`src/rtl/output_accum_buffer_pkg.sv`:
```
`default_nettype none
// ============================================================================
// Module  : output_buf_pkg
// Brief   : Shared FSM encodings and saturation limits for output_accum_buffer.
// Revision: 1.0 - initial release
// ============================================================================
package output_buf_pkg;

  typedef enum logic [0:0] {
    ST_IDLE   = 1'b0,
    ST_STREAM = 1'b1
  } state_t;

  // Limits are built at 64 bits and truncated by the caller to its width.
  function automatic logic signed [63:0] sat_max(input int w);
    sat_max = (64'sd1 <<< (w - 1)) - 64'sd1;
  endfunction

  function automatic logic signed [63:0] sat_min(input int w);
    sat_min = -(64'sd1 <<< (w - 1));
  endfunction

endpackage
`default_nettype wire

```
`src/rtl/output_accum_buffer_if.sv`:
```
`default_nettype none
// ============================================================================
// Module  : output_accum_buffer_if
// Brief   : Write, random-read and stream port bundle of output_accum_buffer.
// Revision: 1.0 - initial release
// ============================================================================
interface output_accum_buffer_if #(
  parameter int DATA_WIDTH = 32,
  parameter int ADDR_BITS  = 2
);
  logic                         wr_en;
  logic                         wr_acc;
  logic [ADDR_BITS-1:0]         wr_addr;
  logic signed [DATA_WIDTH-1:0] wr_data;
  logic                         clear;
  logic [ADDR_BITS-1:0]         rd_addr;
  logic signed [DATA_WIDTH-1:0] rd_data;
  logic                         strm_start;
  logic                         m_valid;
  logic                         m_ready;
  logic signed [DATA_WIDTH-1:0] m_data;
  logic                         m_last;
  logic                         busy;
  logic                         sat_flag;

  modport master (
    output wr_en, wr_acc, wr_addr, wr_data, clear, rd_addr, strm_start, m_ready,
    input  rd_data, m_valid, m_data, m_last, busy, sat_flag
  );

  modport slave (
    input  wr_en, wr_acc, wr_addr, wr_data, clear, rd_addr, strm_start, m_ready,
    output rd_data, m_valid, m_data, m_last, busy, sat_flag
  );
endinterface
`default_nettype wire

```
`src/rtl/output_accum_buffer_sat_add.sv`:
```
`default_nettype none
// ============================================================================
// Module  : sat_add_signed
// Brief   : Combinational signed add clamped to the W-bit range, with flag.
// Revision: 1.0 - initial release
// ============================================================================
module sat_add_signed
  import output_buf_pkg::*;
#(
  parameter int W = 32
) (
  input  wire logic signed [W-1:0] i_a,
  input  wire logic signed [W-1:0] i_b,
  output logic signed [W-1:0]      o_sum,
  output logic                     o_sat
);
  localparam logic signed [W-1:0] c_SAT_MAX = W'(sat_max(W));
  localparam logic signed [W-1:0] c_SAT_MIN = W'(sat_min(W));

  logic signed [W:0] w_wide;

  assign w_wide = $signed({i_a[W-1], i_a}) + $signed({i_b[W-1], i_b});
  // Overflow iff the extra sign bit disagrees with the W-bit sign.
  assign o_sat  = w_wide[W] ^ w_wide[W-1];
  assign o_sum  = !o_sat ? w_wide[W-1:0] : (w_wide[W] ? c_SAT_MIN : c_SAT_MAX);
endmodule
`default_nettype wire

```
`src/rtl/output_accum_buffer.sv`:
```
`default_nettype none
// ============================================================================
// Module  : output_accum_buffer
// Brief   : DEPTH x DATA_WIDTH signed store with overwrite/saturating-accumulate
//           writes, random read and in-order valid/ready streaming.
//           OUTPUT_ACCUM_BUFFER_RDREG_EN registers rd_data and m_data.
// Revision: 1.0 - initial release
// ============================================================================
module output_accum_buffer
  import output_buf_pkg::*;
#(
  parameter int DATA_WIDTH = 32,
  parameter int ADDR_BITS  = 2
) (
  input wire logic              clk,
  input wire logic              reset,
  output_accum_buffer_if.slave  bus
);
  localparam int                   c_DEPTH    = 1 << ADDR_BITS;
  localparam logic [ADDR_BITS-1:0] c_LAST_IDX = ADDR_BITS'(c_DEPTH - 1);

  logic signed [DATA_WIDTH-1:0] r_mem [c_DEPTH];
  logic                         r_sat_flag;
  state_t                       r_state;
  logic [ADDR_BITS-1:0]         r_idx;
  logic signed [DATA_WIDTH-1:0] w_acc_sum;
  logic                         w_acc_sat;

  sat_add_signed #(.W(DATA_WIDTH)) u_sat_add (
    .i_a   (r_mem[bus.wr_addr]),
    .i_b   (bus.wr_data),
    .o_sum (w_acc_sum),
    .o_sat (w_acc_sat)
  );

  // Register array so clear can zero every entry in a single cycle.
  always_ff @(posedge clk) begin
    if (reset || bus.clear) begin
      for (int i = 0; i < c_DEPTH; i++) r_mem[i] <= '0;
      r_sat_flag <= 1'b0;
    end else if (bus.wr_en) begin
      if (bus.wr_acc) begin
        r_mem[bus.wr_addr] <= w_acc_sum;
        if (w_acc_sat) r_sat_flag <= 1'b1;
      end else begin
        r_mem[bus.wr_addr] <= bus.wr_data;
      end
    end
  end

  assign bus.sat_flag = r_sat_flag;
  assign bus.busy     = (r_state == ST_STREAM);

`ifdef OUTPUT_ACCUM_BUFFER_RDREG_EN
  logic                         r_fetch_done;
  logic                         r_m_valid;
  logic                         r_m_last;
  logic signed [DATA_WIDTH-1:0] r_m_data;
  logic signed [DATA_WIDTH-1:0] r_rd_data;
  logic                         w_load;

  // r_idx is the fetch pointer; it runs one beat ahead of the output register.
  assign w_load = (r_state == ST_STREAM) && !r_fetch_done && (!r_m_valid || bus.m_ready);

  always_ff @(posedge clk) begin
    if (reset || bus.clear) begin
      r_state      <= ST_IDLE;
      r_idx        <= '0;
      r_fetch_done <= 1'b0;
      r_m_valid    <= 1'b0;
      r_m_last     <= 1'b0;
      if (reset) r_m_data <= '0;
    end else begin
      case (r_state)
        ST_IDLE: begin
          if (bus.strm_start) begin
            r_state      <= ST_STREAM;
            r_idx        <= '0;
            r_fetch_done <= 1'b0;
          end
        end
        ST_STREAM: begin
          if (w_load) begin
            r_m_valid <= 1'b1;
            r_m_data  <= r_mem[r_idx];
            r_m_last  <= (r_idx == c_LAST_IDX);
            if (r_idx == c_LAST_IDX) r_fetch_done <= 1'b1;
            else                     r_idx        <= r_idx + 1'b1;
          end else if (r_m_valid && bus.m_ready) begin
            r_m_valid <= 1'b0;
            r_m_last  <= 1'b0;
            if (r_m_last) begin
              r_state <= ST_IDLE;
              r_idx   <= '0;
            end
          end
        end
        default: r_state <= ST_IDLE;
      endcase
    end
  end

  always_ff @(posedge clk) begin
    if (reset) r_rd_data <= '0;
    else       r_rd_data <= r_mem[bus.rd_addr];
  end

  assign bus.m_valid = r_m_valid;
  assign bus.m_data  = r_m_data;
  assign bus.m_last  = r_m_last;
  assign bus.rd_data = r_rd_data;
`else
  always_ff @(posedge clk) begin
    if (reset || bus.clear) begin
      r_state <= ST_IDLE;
      r_idx   <= '0;
    end else begin
      case (r_state)
        ST_IDLE: begin
          if (bus.strm_start) begin
            r_state <= ST_STREAM;
            r_idx   <= '0;
          end
        end
        ST_STREAM: begin
          if (bus.m_ready) begin
            if (r_idx == c_LAST_IDX) begin
              r_state <= ST_IDLE;
              r_idx   <= '0;
            end else begin
              r_idx <= r_idx + 1'b1;
            end
          end
        end
        default: r_state <= ST_IDLE;
      endcase
    end
  end

  assign bus.m_valid = (r_state == ST_STREAM);
  assign bus.m_data  = r_mem[r_idx];
  assign bus.m_last  = (r_state == ST_STREAM) && (r_idx == c_LAST_IDX);
  assign bus.rd_data = r_mem[bus.rd_addr];
`endif

endmodule
`default_nettype wire

```
`src/flat_wrapper.sv`:
```
// flat-port wrapper written by rule: the top's interface ports become plain ports
module output_accum_buffer_flat import output_buf_pkg::*;
#(
  parameter int DATA_WIDTH = 32,
  parameter int ADDR_BITS  = 2
)
  (clk, reset, bus_wr_en, bus_wr_acc, bus_wr_addr, bus_wr_data, bus_clear, bus_rd_addr, bus_strm_start, bus_m_ready, bus_rd_data, bus_m_valid, bus_m_data, bus_m_last, bus_busy, bus_sat_flag);
  output_accum_buffer_if #(.DATA_WIDTH(DATA_WIDTH), .ADDR_BITS(ADDR_BITS)) bus_i ();
  input wire logic clk;
  input wire logic reset;
  input wire logic [$bits(bus_i.wr_en)-1:0] bus_wr_en;
  input wire logic [$bits(bus_i.wr_acc)-1:0] bus_wr_acc;
  input wire logic [$bits(bus_i.wr_addr)-1:0] bus_wr_addr;
  input wire logic [$bits(bus_i.wr_data)-1:0] bus_wr_data;
  input wire logic [$bits(bus_i.clear)-1:0] bus_clear;
  input wire logic [$bits(bus_i.rd_addr)-1:0] bus_rd_addr;
  input wire logic [$bits(bus_i.strm_start)-1:0] bus_strm_start;
  input wire logic [$bits(bus_i.m_ready)-1:0] bus_m_ready;
  output wire logic [$bits(bus_i.rd_data)-1:0] bus_rd_data;
  output wire logic [$bits(bus_i.m_valid)-1:0] bus_m_valid;
  output wire logic [$bits(bus_i.m_data)-1:0] bus_m_data;
  output wire logic [$bits(bus_i.m_last)-1:0] bus_m_last;
  output wire logic [$bits(bus_i.busy)-1:0] bus_busy;
  output wire logic [$bits(bus_i.sat_flag)-1:0] bus_sat_flag;
  assign bus_i.wr_en = bus_wr_en;
  assign bus_i.wr_acc = bus_wr_acc;
  assign bus_i.wr_addr = bus_wr_addr;
  assign bus_i.wr_data = bus_wr_data;
  assign bus_i.clear = bus_clear;
  assign bus_i.rd_addr = bus_rd_addr;
  assign bus_i.strm_start = bus_strm_start;
  assign bus_i.m_ready = bus_m_ready;
  assign bus_rd_data = bus_i.rd_data;
  assign bus_m_valid = bus_i.m_valid;
  assign bus_m_data = bus_i.m_data;
  assign bus_m_last = bus_i.m_last;
  assign bus_busy = bus_i.busy;
  assign bus_sat_flag = bus_i.sat_flag;
  output_accum_buffer #(.DATA_WIDTH(DATA_WIDTH), .ADDR_BITS(ADDR_BITS)) u_core (.clk(clk), .reset(reset), .bus(bus_i));
endmodule
```
`config.mk`:
```
export PLATFORM = asap7
export DESIGN_NAME = output_accum_buffer_flat
export DESIGN_NICKNAME = d
export VERILOG_FILES = /design/src/rtl/output_accum_buffer_pkg.sv /design/src/rtl/output_accum_buffer_if.sv /design/src/rtl/output_accum_buffer_sat_add.sv /design/src/rtl/output_accum_buffer.sv /design/src/flat_wrapper.sv
export SDC_FILE = /design/constraint.sdc
export NUM_CORES = 1
export LEC_CHECK = 0
export BUFFER_PORTS_ARGS = -buffer_cell BUFx2_ASAP7_75t_R
export CORE_MARGIN = 1
export CORE_UTILIZATION = 31
export CORNER = BC
export DETAILED_ROUTE_END_ITERATION = 8
export GPL_ROUTABILITY_DRIVEN = 0
export PLACE_DENSITY = 0.54
export SLEW_MARGIN = 5
export SYNTH_ARGS = -nofsm -noshare
export SYNTH_HDL_FRONTEND = slang
export SYNTH_SLANG_ARGS = --single-unit
```
`constraint.sdc`:
```
# times in ps, capacitances in fF
create_clock -name clk -period 479 [get_ports clk]
set_input_delay 47.9 -clock clk [delete_from_list [all_inputs] [get_ports clk]]
set_output_delay 47.9 -clock clk [all_outputs]
set_load 3 [all_outputs]
```
==> Word level (Yosys, flattened, before mapping) <==
Memories as Yosys holds them, arrays and structs flattened. A register that Yosys moved wholly into a read port is not among the register bits.
Index checks and enable logic that the tools add are counted.
{ "word_totals": {"regBits": 4, "latchBits": 0, "mem_bits_rw": 128, "romBits": 0, "input_bits": 43, "elab_cells": 43, "n_memories": 1} }
{ "memory_table": {"columns": ["name", "depth", "word_bits", "rd", "rd_clocked_by_memory_dff", "wr", "line_no", "source"], "rows": [
  ["u_core.r_mem", 4, 32, 3, 1, 4, "output_accum_buffer.sv:22", "logic signed [DATA_WIDTH-1:0] r_mem [c_DEPTH];"]
]} }
{ "op_classes": {"addsub": 2, "multipliers": 0, "div": 0, "magnitude_cmp": 0, "eq_ne": 3, "n_shift": 0, "n_mux": 26, "bitwise_logic": 3, "reduce_logical": 5} }
{ "ops": {"columns": ["cell", "count"], "rows": [
  ["32-bit 2-to-1 mux", 4],
  ["32-bit by 32-bit adder with 33-bit output", 1],
  ["32-bit OR reduction", 1],
  ["1-bit 2-to-1 mux", 14],
  ["2-bit 2-to-1 mux", 6],
  ["2-bit != test, second input constant", 2],
  ["2-bit case mux with 2 select lines", 1],
  ["3-bit AND reduction", 1],
  ["2-bit by 1-bit adder with 2-bit output, second input constant", 1],
  ["2-bit == test, second input constant", 1],
  ["1-bit case mux with 2 select lines", 1],
  ["2-bit AND reduction", 1],
  ["1-bit logical AND", 1],
  ["1-bit logical OR", 1],
  ["1-bit NOT", 1],
  ["1-bit bitwise OR", 1],
  ["1-bit bitwise XOR", 1]
]} }

==> Longest topological paths before layout <==
Gate-level depths: netlist of the first run.
{ "logic_depth": {"depth_word": 7, "mapped_depth": 23} }

==> By module <==
From an unflattened synthesis of the first run, not the netlist that was laid out.
{ "hier_totals": {"cells_unflattened": 1455, "area_unflattened_um2": 168.676} }
{ "modules_own_cells": {"columns": ["module", "n_inst", "cells_each", "area_per_inst_um2"], "rows": [
  ["output_accum_buffer", 1, 1119, 131.030],
  ["sat_add_signed", 1, 336, 37.646]
]} }

==> Worst setup path after synthesis of the first run <==
Ideal clock, no wire load.
{ "synth_path": {"path_type": "input to register", "startpoint": "input port bus_wr_addr[1]", "endpoint": "memory u_core.r_mem[3][24]", "setup_ps": 14.6, "arrival_ps": 491.1, "t_required_ps": 464.4, "path_slack_ps": -26.7, "stages": 21, "path_buffers": 5, "path_cell_list": "BUFx6f -> BUFx6f -> BUFx4f -> OA211x2 -> AO21x1 -> XOR2x2 -> AND2x2 -> AND3x1 -> AND3x1 -> AO211x2 -> AO21x1 -> MAJx2 -> MAJx2 -> FAx1 -> BUFx2 -> AND2x2 -> BUFx2 -> OR4x1 -> AND5x1 -> OR3x2 -> OAI21x1"} }
{ "synth_rtl": {"columns": ["item", "line_no", "source"], "rows": [
  ["start: declaration", "flat_wrapper.sv:13", "input wire logic [$bits(bus_i.wr_addr)-1:0] bus_wr_addr;"],
  ["end: declaration", "output_accum_buffer.sv:22", null]
]} }

==> results of run 1 <==
==> power breakdown <==
| part | leakage (nW) | internal (mW) | switching, mW |
|---|---|---|---|
| combinational | 110 | 0.218 | 0.230 |
| clock | 8.01 | 0.474 | 0.206 |
| sequential | 22.2 | 0.440 | 0.00783 |
| total | 140 | 1.13 | 0.444 |
==> sequential cells by signal, indices dropped and copies added, names as in the netlist, named ones only <==
signal,flops
u_core.r_mem,128
u_core.r_idx,2
u_core.bus.busy,1
u_core.bus.sat_flag,1
==> through the flow <==
stage	instances	hold WS (ps)	setup TNS [ps]
2_1_floorplan	1443	34.5	-4.08
3_3_place_gp	1764	35.4	-2960
3_5_place_dp	1764	35.6	-2758
4_1_cts	1795	16.8	0
5_1_grt	1796	15.9	0
6_report	1796	19.5	0
==> cells in the mapped netlist (3+ instances only) <==
cell type  instances  area, um2
AND2x2            74       6.47
AND3x1            50       4.37
AND4x1            14       1.43
AO21x1           238       20.8
AO21x2             3      0.306
AO221x1            8       1.17
AO22x1            10       1.31
AO31x2            12       2.80
AO32x1            54       6.30
AOI211x1           6       1.05
AOI21x1            5      0.583
AOI221x1           6       1.22
BUFx12f            3      0.787
BUFx2             95       6.93
BUFx3              4      0.350
BUFx4f             3      0.350
BUFx6f             4      0.583
DFFHQNx1         134       39.1
INVx1            137       5.99
MAJx2             22       2.89
NAND2x1          131       11.5
NOR2x1            95       8.31
OA211x2          124       14.5
OA21x2            50       5.10
OAI21x1           21       2.45
OAI22x1           16       2.33
OR2x2             24       2.10
OR3x1             35       3.06
OR4x1              4      0.408
XNOR2x2           15       2.41
XOR2x2            32       5.13
==> kinds of logic (layout without fill, tap and decap cells) <==
kind of cell / Yosys count / in the layout / share of synthesized area [%]
adder cells (fa/ha/maj): 24 / 24 / 2.00
XOR/XNOR: 47 / 47 / 4.58
AND/OR/NAND/NOR: 433 / 433 / 23.4
flip-flops: 134 / 134 / 23.8
AO/OA/AOI/OAI: 559 / 559 / 37.2
buffers and inverters: 246 / 429 / 9.11
==> metal layers <==
metal / up-vias / global-route usage [%]
M1: 5452 / -
M2: 8296 / 24.1
M3: 985 / 21.0
M4: 109 / 2.95
M5: 0 / 1.75
M6: 0 / 0
M7: - / 0
==> path summary, 6_finish.rpt <==
| path | startpoint | end | depth (start not counted) | slack [ps] |
|---|---|---|---|---|
| max | bus_wr_addr[0] | u_core.r_mem[1][24] | 22 | 16 |
| min | bus_wr_addr[1] | u_core.r_mem[2][11] | 2 | 20 |
| max reg2reg | u_core.r_mem[1][8] | u_core.r_mem[1][24] | 19 | 17 |
| min reg2reg | u_core.r_mem[0][0] | u_core.r_mem[0][0] | 1 | 36 |
==> cell type report <==
type / count / area share (%)
multi-input cells: 1063 / 57.9
flip-flops and latches: 134 / 20.5
repair buffers: 261 / 11.6
clock buffers: 29 / 4.17
inverters: 137 / 3.14
well taps: 170 / 2.59
clock inverters: 2 / 0.0763
==> metrics, run 1 <==
MaxCap Viol Count=0; maximum vdd ir drop=0.00324 V; Period minus WS final=463 ps; Overall Power=1.58 mW; cts bufs inserted=17; outcome=finished, final reports clean; Post-Syn Nets=1,488; share of synthesized registers carrying an async set or reset=0%; Crit path max-delay family=simple AND/OR/NAND/NOR gates; fin. max-slew vios=0; Post-CTS Setup Inserts=0; ys flop type=DFFHQNx1; CP startpoint kind=input pin; worst clock skew=5.80 ps; FF+latch count, synth=134; die width=25.0 um; largest net degree at the start of global routing=67; Leak=140 nW; DR vias=14.8k; Final period util=96.6%; syn avg cell area=0.114 um2; Iteration-0 DRC Markers=349; slew margin rel.=27.3%; total grt overflow=0; post-placement cell area=183 um2; Inserted Diodes=0; Cell Area, Synth=164 um2; I/O Buffers=110; PD cells=8250 nW/um2; Die Y=25.0 um; TritonRoute pass-1 iters=4; sequential area share after synthesis=23.8%; kind of critical path=in -> reg; # clock sinks=134; commonest cells after routing, fill and taps aside=236 x AO21x1, 137 x INVx1, 136 x BUFx3; number of fill cells in the layout=2,611; Post-Place Setup Slack=-33.2 ps; # resized after CTS=0; commonest non-fill, non-tap cell in the layout=AO21x1; Total GRT Usage=10.3%; root buffer cell=BUFx8; Crit path buffers/inverters=5; hold-fix buffers at CTS=0; Synth Warn #=1; worst slew pin tran=233 ps; register area=39.1 um2; unrepaired setup endpoints after global routing=no; clock latency on the worst-skew pair=61 ps; die footprint=627 um2; final hold vios=0; Max Freq=2.16 GHz; setup violators final=0; crit path cell chain=BUFx2 > INVx1 > BUFx6f > BUFx3 > OA211x2 > OR3x1 > AND2x2 > AND4x1 > AND2x2 > AO22x1 > AO211x2 > AO21x1 > MAJx2 > MAJx2 > FAx1 > BUFx6f > AND2x4 > OR3x1 > AO21x1 > AND5x1 > OR3x2 > OAI22x1; final wirelength=5370 um; Mapped Cells=1,443; Netlist cell types=40; worst path arrival time=504 ps; Hold Path Class=in -> reg; crit-path max FO=17; first-pass GRT wire length=7770 um; post-DR vias/cell=8.26; htree depth=4; Post-Route Utilization=36.2%; share of post-route cells with drive strength above 1=40.7%; critical path's largest stage delay=37 ps; wire length on M4=559 um; vias in the first global route=12.9k; antenna-violating nets left=0; CTS tree=built; Critical Path Sink Type=flop; I/O pin count=111; top routing layer used=M5; slowest CP cell=FAx1; critical path required time=521 ps; drt drc=0; DR WL/cell=2.99 um; fin area=191 um2; post-DP HPWL=3870 um; area occupied by multi-input gates=111 um2; num rows=85; core area=528 um2; Final nets=1,659; WL M3=2610 um; Worst-path clk slew=9 ps; WL M2=2110 um; Clock Path Buffers=2; setup slack after layout=16.3 ps; Initial Util=31.1%; area growth from synthesis to layout=16.2%
(Power assumes the default switching activity.)
==> run 2: changes to the inputs <==
--- a/config.mk
+++ b/config.mk
@@ -12,6 +12,7 @@
 export DETAILED_ROUTE_END_ITERATION = 8
 export GPL_ROUTABILITY_DRIVEN = 0
 export PLACE_DENSITY = 0.54
+export RECOVER_POWER = 100
 export SLEW_MARGIN = 5
 export SYNTH_ARGS = -nofsm -noshare
 export SYNTH_HDL_FRONTEND = slang
==> metrics, run 2 (synthesized netlist as in run 1, its figures left out) <==
slew margin rel.=-35.3% (was 27.3%); Worst Setup EP=u_core.r_mem[2][19] (was u_core.r_mem[1][24]); DR vias=14.8k (about the same); core area=528 um2 (unchanged); Total GRT Usage=10.3% (unchanged); Clock Path Buffers=2 (unchanged); Period minus WS final=463 ps (about the same); crit path cell chain=BUFx2 > INVx1 > BUFx6f > BUFx3 > OA211x2 > OR3x1 > AND2x2 > AND4x1 > AND2x2 > AO22x1 > AO211x2 > AO21x1 > MAJx2 > MAJx2 > FAx1 > BUFx6f > AND2x4 > BUFx2 > NOR2x1 > AOI211x1 > OR3x1 > OAI22x1 (was BUFx2 > INVx1 > BUFx6f > BUFx3 > OA211x2 > OR3x1 > AND2x2 > AND4x1 > AND2x2 > AO22x1 > AO211x2 > AO21x1 > MAJx2 > MAJx2 > FAx1 > BUFx6f > AND2x4 > OR3x1 > AO21x1 > AND5x1 > OR3x2 > OAI22x1); die footprint=627 um2 (unchanged); R2R Path Start=u_core.r_mem[1][8] (unchanged); register area=39.1 um2 (about the same); vias in the first global route=12.9k (unchanged); Post-Place Setup Slack=-33.2 ps (unchanged); clock latency on the worst-skew pair=62 ps (was 61 ps); CP startpoint=bus_wr_addr[0] (unchanged); area growth from synthesis to layout=15.7% (was 16.2%); area occupied by multi-input gates=111 um2 (about the same); Biggest register=u_core.r_mem (unchanged); Die Y=25.0 um (unchanged); PD cells=8240 nW/um2 (was 8250 nW/um2); post-DR vias/cell=8.25 (was 8.26); cts bufs inserted=17 (unchanged); largest net degree at the start of global routing=67 (unchanged); Inserted Diodes=0 (unchanged); maximum vdd ir drop=0.00325 V (was 0.00324 V); commonest cells after routing, fill and taps aside=236 x AO21x1, 137 x INVx1, 135 x BUFx2 (was 236 x AO21x1, 137 x INVx1, 136 x BUFx3); first-pass GRT wire length=7770 um (unchanged); reg2reg setup slack=17 ps (about the same); post-placement cell area=183 um2 (unchanged); final wirelength=5370 um (about the same); worst flop-to-flop path endpoint=u_core.r_mem[2][19] (was u_core.r_mem[1][24]); R2R depth=19 (unchanged); Post-CTS Setup Inserts=0 (unchanged); antenna-violating nets left=0 (unchanged); post-DP HPWL=3870 um (unchanged); Max Freq=2.16 GHz (about the same); Post-Route Utilization=36.0% (was 36.2%); share of post-route cells with drive strength above 1=40.5% (was 40.7%); critical path's largest stage delay=37 ps (about the same); CP startpoint kind=input pin (unchanged); number of fill cells in the layout=2,621 (was 2,611); commonest non-fill, non-tap cell in the layout=AO21x1 (unchanged); failing checks=capacitance limit, slew limit; critical path required time=520 ps (was 521 ps); die width=25.0 um (unchanged); TritonRoute pass-1 iters=4 (unchanged); Leak=138 nW (was 140 nW); top flop regs=u_core.r_mem (128), u_core.r_idx (2) (unchanged); hold-fix buffers at CTS=0 (unchanged); Initial Util=31.1% (unchanged); I/O pin count=111 (unchanged); I/O Buffers=110 (unchanged); worst clock skew=6.73 ps (was 5.80 ps); Final nets=1,659 (unchanged); num rows=85 (unchanged); final hold vios=0 (unchanged); Critical Path Sink Type=flop (unchanged); DR WL/cell=2.99 um (about the same); # clock sinks=134 (unchanged); drt drc=0 (unchanged); fin area=190 um2 (was 191 um2); fin. max-slew vios=61 (was 0); worst slew pin tran=433 ps (was 233 ps); setup TNS=0 ps (unchanged); Worst-path clk slew=9 ps (about the same); kind of critical path=in -> reg (unchanged); # resized after CTS=0 (unchanged); Iteration-0 DRC Markers=359 (was 349); MaxCap Viol Count=1 (was 0); unrepaired setup endpoints after global routing=no (unchanged); htree depth=4 (unchanged); slowest CP cell=FAx1 (unchanged); worst path arrival time=503 ps (was 504 ps); total grt overflow=0 (unchanged); setup violators final=0 (unchanged); Largest register FFs=128 (unchanged); setup slack after layout=16.2 ps (was 16.3 ps); crit-path max FO=17 (unchanged); root buffer cell=BUFx8 (unchanged); Hold Path Class=in -> reg (unchanged); Final period util=96.6% (about the same); CTS tree=built (unchanged); outcome=finished with violations (was finished, final reports clean)
[run 2: cell type report]
class,instances,area share [%]
clock buffer,29,4.18
inverter,137,3.15
timing repair buffer,261,11.3
multi-input combinational,1063,58.1
clock inverter,2,0.0766
sequential,134,20.5
tap,170,2.60
[run 2: worst max-delay path, delay by kind of cell]
family	cells	cell delay [ps]
AOI/OAI and AO/OA	6	116
adders and majority gates	3	76
and+or+nand+nor	7	137
buffers and inverters	6	111
[run 2: metal layers]
metal | track usage (%) | part of all wire (%) | routed length (um)
M2 | 24.1 | 39 | 2090
M3 | 21.0 | 49 | 2610
M4 | 2.95 | 11 | 566
M5 | 1.75 | 1.8 | 98
M6 | 0 | 0 | 0
M7 | 0 | 0 | 0
[run 2: stage by stage]
step                hold WS, ps  total power, mW  instances
finish                     19.5             1.57       1796
detailed placement         35.6            0.902       1764
global route               15.9             1.60       1796
global placement           35.4            0.901       1764
floorplan                  34.5            0.788       1443
CTS                        16.8             1.58       1795
[run 2: worst min-delay path by stage]
stage | start | end | cells past startpoint
final | bus_wr_addr[1] | u_core.r_mem[2][11] | 2
after global routing | bus_wr_addr[1] | u_core.r_mem[2][11] | 2
after CTS | bus_wr_addr[1] | u_core.r_mem[2][11] | 2
after detailed placement | u_core.r_mem[0][19] | u_core.r_mem[0][19] | 1
after global placement | u_core.r_mem[0][0] | u_core.r_mem[0][0] | 1
after floorplan | u_core.r_mem[0][24] | u_core.r_mem[0][24] | 1
[run 2: power by group]
part           leakage (nW)  total, mW  internal [mW]  switching (mW)
Clock                  8.01      0.681          0.475           0.206
Combinational           108      0.439          0.211           0.228
Sequential             22.1      0.448          0.440         0.00783
Total                   138       1.57           1.13           0.441
==> run 3: changes to the inputs <==
--- a/config.mk
+++ b/config.mk
@@ -6,6 +6,7 @@
 export NUM_CORES = 1
 export LEC_CHECK = 0
 export BUFFER_PORTS_ARGS = -buffer_cell BUFx2_ASAP7_75t_R
+export CAP_MARGIN = 20
 export CORE_MARGIN = 1
 export CORE_UTILIZATION = 31
 export CORNER = BC
@@ -16,4 +17,6 @@
 export SLEW_MARGIN = 5
 export SYNTH_ARGS = -nofsm -noshare
 export SYNTH_HDL_FRONTEND = slang
+export SYNTH_HIERARCHICAL = 1
+export SYNTH_MINIMUM_KEEP_SIZE = 0
 export SYNTH_SLANG_ARGS = --single-unit
==> metrics, run 3 <==
outcome=finished, final reports clean (was finished with violations); critical path's largest stage delay=49 ps (was 37 ps); commonest cells after routing, fill and taps aside=277 x AO21x1, 144 x INVx1, 133 x DFFHQNx1 (was 236 x AO21x1, 137 x INVx1, 135 x BUFx2); largest net degree at the start of global routing=129 (was 67); FF+latch count, synth=134 (unchanged); slowest CP cell=DFFHQNx1 (was FAx1); PD cells=7800 nW/um2 (was 8240 nW/um2); DR WL/cell=2.77 um (was 2.99 um); Hold Crit Start=bus_m_ready (was bus_wr_addr[1]); Largest register FFs=128 (unchanged); worst hold endpoint=u_core/bus.busy (was u_core.r_mem[2][11]); sequential area share after synthesis=23.2% (was 23.8%); DR vias=14.2k (was 14.8k); WHS=11.6 ps (was 19.5 ps); crit-path max FO=9 (was 17); die width=25.3 um (was 25.0 um); worst clock skew=11.3 ps (was 6.73 ps); combinational power share=26.5% (was 28.0%); Final nets=1,629 (was 1,659); antenna-violating nets left=0 (unchanged); drt drc=0 (unchanged); post-synth top area share=23.2% (was 23.8%); final wirelength=4910 um (was 5370 um); Critical Path Sink Type=flop (unchanged); I/O Buffers=110 (unchanged); Leak=139 nW (was 138 nW); total grt overflow=0 (unchanged); area growth from synthesis to layout=13.5% (was 15.7%); maximum vdd ir drop=0.00339 V (was 0.00325 V); Post-Route Utilization=35.4% (was 36.0%); Hold Path Class=in -> reg (unchanged); worst flop-to-flop path endpoint=u_core/r_mem[1][26] (was u_core.r_mem[2][19]); # resized after CTS=0 (unchanged); Final period util=97.2% (was 96.6%); Post-Syn Nets=1,500 (was 1,488); top cells by count, synth=280 x AO21x1, 144 x INVx1, 134 x DFFHQNx1 (was 238 x AO21x1, 137 x INVx1, 134 x DFFHQNx1); R2R Path Start=u_core/r_mem[1][3] (was u_core.r_mem[1][8]); post-DP HPWL=3410 um (was 3870 um); clock latency on the worst-skew pair=65 ps (was 62 ps); final hold vios=0 (unchanged); setup violators final=0 (unchanged); fin. max-slew vios=0 (was 61); Period minus WS final=466 ps (was 463 ps); worst path arrival time=518 ps (was 503 ps); # clock sinks=134 (unchanged); kind of critical path=reg -> reg (was in -> reg); sw frac=27.3% (was 28.2%); die footprint=641 um2 (was 627 um2); post-placement cell area=183 um2 (about the same); num rows=86 (was 85); register area=39.1 um2 (about the same); fin area=192 um2 (was 190 um2); Hold Path Depth=3 (was 2); Max Freq=2.15 GHz (was 2.16 GHz); Initial Util=31.2% (was 31.1%); MaxCap Viol Count=0 (was 1); R2R depth=19 (unchanged); core area=540 um2 (was 528 um2); top cells by area, synth=DFFHQNx1 23%, AO21x1 15%, OA211x2 7.5% (was DFFHQNx1 24%, AO21x1 13%, OA211x2 8.8%); dpl cells=1,735 (was 1,764); ys flop type=DFFHQNx1 (unchanged); I/O pin count=111 (unchanged); syn avg cell area=0.116 um2 (was 0.114 um2); CTS tree=built (unchanged); sw power=0.408 mW (was 0.441 mW); reg2reg setup slack=13 ps (was 17 ps); slew margin rel.=12.5% (was -35.3%); CP most frequent cell=AO21x1; htree depth=4 (unchanged); Cell Area, Synth=169 um2 (was 164 um2); first-pass GRT wire length=7240 um (was 7770 um); worst slew pin tran=280 ps (was 433 ps); unrepaired setup endpoints after global routing=no (unchanged); Crit path buffers/inverters=2 (was 6); Die Y=25.3 um (was 25.0 um); Int Pwr=1.09 mW (was 1.13 mW); post-DR vias/cell=8.01 (was 8.25); Mapped Cells=1,455 (was 1,443); cts bufs inserted=17 (unchanged); leading area contributor after synthesis=DFFHQNx1 (unchanged); number of fill cells in the layout=2,626 (was 2,621); root buffer cell=BUFx8 (unchanged); fin cells=1,769 (was 1,796); Overall Power=1.49 mW (was 1.57 mW); Iteration-0 DRC Markers=384 (was 359); area occupied by multi-input gates=113 um2 (was 111 um2); share of post-route cells with drive strength above 1=40.1% (was 40.5%); Netlist cell types=44 (was 40); commonest non-fill, non-tap cell in the layout=AO21x1 (unchanged); Total GRT Usage=9.08% (was 10.3%); CP startpoint kind=flop (was input pin); register share of total power=29.4% (was 28.6%); Worst-path clk slew=10 ps (was 9 ps); hold-fix buffers at CTS=0 (unchanged); Biggest register=u_core/r_mem (was u_core.r_mem); TritonRoute pass-1 iters=4 (unchanged); Post-CTS Setup Inserts=0 (unchanged); count leader, synth=AO21x1 (unchanged); Inserted Diodes=0 (unchanged); vias in the first global route=12.8k (was 12.9k); Clock Path Buffers=2 (unchanged); Synth Warn #=34 (was 1); share of synthesized registers carrying an async set or reset=0% (unchanged); top flop regs=u_core/r_mem (128), u_core/r_idx (2) (was u_core.r_mem (128), u_core.r_idx (2)); Crit path max-delay family=compound AO/OA/AOI/OAI gates (was simple AND/OR/NAND/NOR gates); critical path required time=531 ps (was 520 ps); Clock power frac=44.1% (was 43.4%); crit path cell chain=NOR2x1 > AO21x1 > AO21x1 > OA211x2 > OR4x1 > AO211x2 > AND2x2 > AO21x1 > OA21x2 > AO21x1 > MAJx2 > FAx1 > BUFx6f > NAND2x2 > BUFx2 > AND5x1 > AND2x2 > AO21x1 > AO32x1 (was BUFx2 > INVx1 > BUFx6f > BUFx3 > OA211x2 > OR3x1 > AND2x2 > AND4x1 > AND2x2 > AO22x1 > AO211x2 > AO21x1 > MAJx2 > MAJx2 > FAx1 > BUFx6f > AND2x4 > BUFx2 > NOR2x1 > AOI211x1 > OR3x1 > OAI22x1)
-- run 3: cell count changes in the layout (fill, tap and decap cells not counted), moves of 18 or more --
cell     previous run  this run
AO21x1            236       277
AO31x2             12        36
AO32x1             54        96
BUFx3             117        91
NAND2x1           131       106
OA21x2             50        20
OAI21x1            21         3
OR3x1              35         5
-- run 3: final cells by class --
cell class / instances / share of cell area (%)
clock buffers: 29 / 3.99
flip-flops and latches: 134 / 20.4
inverters: 147 / 3.38
clock inverters: 3 / 0.114
repair buffers: 231 / 10.6
multi-input cells: 1053 / 58.9
well taps: 172 / 2.62
-- run 3: worst min-delay path: stages --
cell	delay (ps)
BUFx2	11
INVx1	8
OA21x2	17
-- run 3: cell families (layout without fill, tap and decap cells) --
| kind of cell | count (synthesis) | after routing | share of synthesized area [%] |
|---|---|---|---|
| simple gates | 390 | 390 | 20.8 |
| flops | 134 | 134 | 23.2 |
| xor+xnor | 58 | 58 | 5.51 |
| fa+ha+maj | 35 | 35 | 2.81 |
| compound gates | 570 | 570 | 37.6 |
| buf+inv | 268 | 410 | 10.1 |
-- run 3: layer usage --
metal / part of all wire (%) / global-route usage (%) / wire length [um]
M6: 0 / 0 / 0
M4: 6.9 / 2.20 / 338
M3: 50 / 18.7 / 2440
M7: 0 / 0 / 0
M5: 1.7 / 1.62 / 84
M2: 42 / 21.3 / 2040
-- run 3: how the worst max path moves through the flow --
stage	start	endpoint	slack (ps)	cells past startpoint
5_1_grt	u_core/r_mem[1][3]	u_core/r_mem[1][26]	2	19
2_1_floorplan	bus_wr_addr[1]	u_core/r_mem[2][28]	-3	22
6_report	u_core/r_mem[1][3]	u_core/r_mem[1][26]	13	19
3_3_place_gp	bus_wr_addr[0]	u_core/r_mem[1][26]	-28	21
3_5_place_dp	bus_wr_addr[0]	u_core/r_mem[0][28]	-28	22
4_1_cts	u_core/r_mem[1][3]	u_core/r_mem[2][28]	17	20
-- run 3: metrics by stage --
stage                     setup TNS [ps]  worst slack (ps)
after floorplan                    -12.4             -3.28
after global placement             -2328             -27.6
after detailed placement           -2403             -28.1
after CTS                              0              16.8
after global routing                   0              2.45
final                                  0              13.4
-- run 3: power groups by stage --
stage,logic (mW),registers (mW),clock network (mW)
final,0.395,0.439,0.659
after global routing,0.411,0.438,0.681
after CTS,0.396,0.439,0.663
after detailed placement,0.395,0.451,0
after global placement,0.394,0.451,0
after floorplan,0.312,0.451,0
